==> config.mk <==
export PLATFORM = asap7
export DESIGN_NAME = ifu_fetch_queue
export DESIGN_NICKNAME = d
export VERILOG_FILES = /design/src/rtl/ifu_fetch_queue.sv
export SDC_FILE = /design/constraint.sdc
export NUM_CORES = 1
export LEC_CHECK = 0
export ABC_CLOCK_PERIOD_IN_PS = 1347
export BUFFER_PORTS_ARGS = -buffer_cell BUFx2_ASAP7_75t_R
export CORE_MARGIN = 1
export CORE_UTILIZATION = 59
export CORNER = TC
export DETAILED_ROUTE_END_ITERATION = 8
export GPL_ROUTABILITY_DRIVEN = 0
export PLACE_DENSITY = 0.82
export SLEW_MARGIN = 20
export SYNTH_ARGS = -nofsm -noshare
export SYNTH_HDL_FRONTEND = slang
export SYNTH_SLANG_ARGS = --single-unit
==> constraint.sdc <==
# times in ps, capacitances in fF
create_clock -name clk -period 1347 [get_ports clk]
set_input_delay 134.7 -clock clk [delete_from_list [all_inputs] [get_ports clk]]
set_output_delay 134.7 -clock clk [all_outputs]
set_load 2 [all_outputs]
==> src/rtl/ifu_fetch_queue.sv <==
// Instruction fetch queue: issues in-order imem requests for the incoming PC,
// pairs each returned instruction with its PC and hands {pc, instr} to decode.
// Optional build macro IFQ_BYPASS_EN: forwards a response straight to decode
// in its arrival cycle when the queue head is waiting on exactly that response.
module ifu_fetch_queue #(
  parameter int unsigned PC_WIDTH    = 32,
  parameter int unsigned INSTR_WIDTH = 32,
  parameter int unsigned DEPTH       = 4
) (
  input  logic                   clk,
  input  logic                   rst,
  input  logic [PC_WIDTH-1:0]    pc_in,
  input  logic                   pc_in_valid,
  output logic                   pc_stall,
  input  logic                   flush,
  output logic                   imem_req_valid,
  output logic [PC_WIDTH-1:0]    imem_req_addr,
  input  logic                   imem_req_ready,
  input  logic                   imem_rsp_valid,
  input  logic [INSTR_WIDTH-1:0] imem_rsp_data,
  output logic                   dec_valid,
  output logic [PC_WIDTH-1:0]    dec_pc,
  output logic [INSTR_WIDTH-1:0] dec_instr,
  input  logic                   dec_ready
);

  localparam int unsigned AW = $clog2(DEPTH);
  localparam int unsigned PW = AW + 1;
  localparam int unsigned DW = AW + 2;

  logic [PC_WIDTH-1:0]    pc_q    [DEPTH];
  logic [INSTR_WIDTH-1:0] instr_q [DEPTH];

  logic [PW-1:0] alloc_ptr, fill_ptr, rd_ptr;
  logic [DW-1:0] drop_cnt;

  logic [PW-1:0] occ, outstanding;
  logic [DW-1:0] drop_sum, drop_nxt;
  logic          full, head_rdy, req_fire, rsp_drop, rsp_fill, rd_fire;
`ifdef IFQ_BYPASS_EN
  logic          byp;
`endif

  assign imem_req_addr = pc_in;

  // Occupancy, issue handshake, PC stall and response classification
  always_comb begin
    occ            = alloc_ptr - rd_ptr;
    outstanding    = alloc_ptr - fill_ptr;
    full           = (occ == PW'(DEPTH));
    head_rdy       = (rd_ptr != fill_ptr);
    imem_req_valid = pc_in_valid & ~full & ~flush & ~rst;
    req_fire       = imem_req_valid & imem_req_ready;
    pc_stall       = rst | flush | full | ~imem_req_ready;
    rsp_drop       = imem_rsp_valid & (drop_cnt != '0) & ~flush & ~rst;
    rsp_fill       = imem_rsp_valid & (drop_cnt == '0) & (outstanding != '0)
                     & ~flush & ~rst;
    // On flush every in-flight fetch becomes a pending drop, minus the one
    // response (if any) that is discarded in the flush cycle itself.
    drop_sum       = drop_cnt + DW'(outstanding);
    drop_nxt       = (imem_rsp_valid && (drop_sum != '0)) ? drop_sum - DW'(1) : drop_sum;
  end

  // Decode-side view of the head entry
  always_comb begin
    dec_pc = pc_q[rd_ptr[AW-1:0]];
`ifdef IFQ_BYPASS_EN
    byp       = ~rst & ~flush & imem_rsp_valid & ~head_rdy
                & (outstanding != '0) & (drop_cnt == '0);
    dec_valid = (~rst & head_rdy) | byp;
    dec_instr = byp ? imem_rsp_data : instr_q[rd_ptr[AW-1:0]];
`else
    dec_valid = ~rst & head_rdy;
    dec_instr = instr_q[rd_ptr[AW-1:0]];
`endif
    rd_fire = dec_valid & dec_ready & ~flush;
  end

  // Pointer and drop-counter state
  always_ff @(posedge clk) begin
    if (rst) begin
      alloc_ptr <= '0;
      fill_ptr  <= '0;
      rd_ptr    <= '0;
      drop_cnt  <= '0;
    end else if (flush) begin
      alloc_ptr <= '0;
      fill_ptr  <= '0;
      rd_ptr    <= '0;
      drop_cnt  <= drop_nxt;
    end else begin
      if (req_fire) alloc_ptr <= alloc_ptr + PW'(1);
      if (rsp_fill) fill_ptr  <= fill_ptr + PW'(1);
      if (rd_fire)  rd_ptr    <= rd_ptr + PW'(1);
      if (rsp_drop) drop_cnt  <= drop_cnt - DW'(1);
    end
  end

  // Entry payload storage; contents are qualified by the pointers
  always_ff @(posedge clk) begin
    if (req_fire) pc_q[alloc_ptr[AW-1:0]]   <= pc_in;
    if (rsp_fill) instr_q[fill_ptr[AW-1:0]] <= imem_rsp_data;
  end

  // A response with nothing in flight and nothing to drop is a memory protocol error
  always_ff @(posedge clk) begin
    if (!rst) begin
      assert (!(imem_rsp_valid && (outstanding == '0) && (drop_cnt == '0)));
    end
  end

endmodule
==> metrics.cfg <==
[timing]
finalCritPeriodShare=0.496
finalClockSkew_ps=6.33
hold_viol_final=0
period_minus_slack_ps=668
slew_viol_final=0
slew_headroom=0.0547
max_freq_mhz=1500
setup_viol=0
tightestPinTransition_ps=303
setup_tns_ps=0
grt_setup_unrepaired=no

[grt]
grt_max_degree=125
grt_pass1_vias=13358
grt_usage=0.113
grt_pass1_wl_um=6500
grt_overflow=0

[critical_path]
worstPathMaxFanout=65
start_kind=flop
cp.required_ps=1212
ff2ff_path_depth=9
crit_path_end_kind=primary output
crit_type=flop to primary output
arrival_ps=533

[route]
drt.antenna.violating_nets=0
initialDrtViolationCount=337
top_layer_used=M5
m2Wirelength_um=1450
dr_total_vias=14344
vias_per_cell=7.78
post_drt_wl_per_cell_um=2.23
routed_wl_um=4100
drc=0
wl_m3_um=2020
dr.pass1.iters=4
wl_m4_um=513

[min_path]
hp-class=flop to flop
hold_path_depth=1

[floorplan]
ios=170
die_h_um=20.8
rows=69
die_w_um=20.8
core_um2=348
dieArea_um2=431
start_util=0.596

[clock_network]
cts_setup_buffers=0
cts_tree=done
cts_resized=0
cts_root_buf=BUFx4
clock_latency_ps=93
hold_buffers=0
cts_htree_levels=2
cts_max_path_buffers=3
clk_pin_slew_ps=16
numCtsBuffers=34
cts.sinks=271

[logic_synthesis]
syn-cell-area_um2=208
yosysSeqAreaShare=0.381
syn_inst=1624
syn_area_per_cell_um2=0.128
synth-seq-cells=271
syn-num-nets=1698
ys_warn_count=1
synth_cell_types=35

[pwr]
p_per_area_nw_per_um2=2730
finalPower_uw=603
p_leak_nw=214
vdd_drop_max_uv=1060

[layout]
post-route-util=0.636
layout.cells.non_filler=1843
multi_input_area_um2=103
seq_area_um2=79.1
antenna-diode-count=0
synthToLayoutAreaGrowth_pct=6.64
drive_gt1_frac=0.380
fill_cells=1722
mostFrequentLayoutCells=DFFHQNx1, INVx1, AO21x1
mostFrequentLayoutCell=DFFHQNx1
fin_nets=1755

[status]
status=finished clean

[placed_design]
place_hpwl_um=2550
port_buffers=169
dpl.cell_count=1783

[run]
drv_cap=0

routing by layer:
metal  global-route usage  vias to the layer above
M6                      0                        0
M7                      0                        -
M3                  0.237                     1021
M4                 0.0258                      146
M2                  0.259                     7607
M1                      -                     5570
M5                 0.0234                        0
cells by family (layout without fill, tap and decap cells):
kind of cell / count (synthesis) / after routing / share of synthesized area
xor+xnor: 16 / 16 / 0.0124
compound gates: 606 / 606 / 0.345
fa+ha+maj: 3 / 3 / 0.00295
buf+inv: 414 / 495 / 0.123
simple gates: 314 / 314 / 0.136
flops: 271 / 271 / 0.381
flip-flops by register name (all words and copies together), names as in the netlist, named ones only:
register / cells
drop_cnt: 4
alloc_ptr: 3
fill_ptr: 3
pc_q: 128
rd_ptr: 3
instr_q: 128
critical path, stage by stage, from the launching register on:
cell      delay, ps
DFFHQNx2         54
BUFx3            87
INVx2           138
OA211x2          92
AO21x1           29
BUFx2            26
worst paths after layout:
check,slack [ps],to,startpoint
max,679,dec_instr[9],flop
min,54,instr_q[2][31],instr_q[2][31]
max reg2reg,698,instr_q[2][2],fill_ptr[0]
min reg2reg,54,instr_q[2][31],instr_q[2][31]
metrics by stage:
stage / worst slack (ps) / hold WS, ps / instance area (um2)
2_1_floorplan: 891 / 53.5 / 208
3_3_place_gp: 703 / 54.4 / 210
3_5_place_dp: 699 / 54.8 / 212
4_1_cts: 675 / 54.9 / 221
5_1_grt: 655 / 55.6 / 221
6_report: 679 / 54.4 / 221
area by class of cell:
type	instances	share of cell area
multi-input combinational	939	0.466
sequential	271	0.357
timing repair buffer	197	0.0704
inverter	238	0.0472
clock buffer	57	0.0403
tap	138	0.0182
clock inverter	3	0.00119
cell usage after synthesis:
cell type	instances	area (um2)
AND2x2	8	0.700
AND3x1	142	12.4
FAx1	3	0.612
XNOR2x2	8	1.28
BUFx4f	1	0.117
OA31x2	5	1.09
AO21x2	80	8.16
DFFHQNx1	271	79.0
OAI21x1	6	0.700
AND4x1	3	0.306
NAND2x1	75	6.56
BUFx6f	27	3.94
AO31x2	1	0.233
OR5x1	3	0.350
OR4x1	1	0.102
AOI21x1	68	7.93
AND2x4	1	0.146
INVx3	1	0.0729
NOR3x1	1	0.160
AND4x2	1	0.117
AO211x2	65	15.2
NOR2x1	67	5.86
XOR2x2	7	1.12
OR3x1	3	0.262
OA211x2	135	15.7
OR2x2	5	0.437
INVx1	237	10.4
AND5x2	2	0.583
NAND3x1	1	0.160
OA21x2	68	6.94
NOR2x2	1	0.146
XNOR2x1	1	0.175
BUFx2	132	9.62
BUFx3	16	1.40
AO21x1	178	15.6
where the power goes:
part | internal, mW | switching, mW | total (mW)
registers | 0.272 | 0.00763 | 0.279
logic | 0.0580 | 0.0527 | 0.111
clock network | 0.125 | 0.0878 | 0.213
Note: power is estimated with default switching activity, not from simulation.
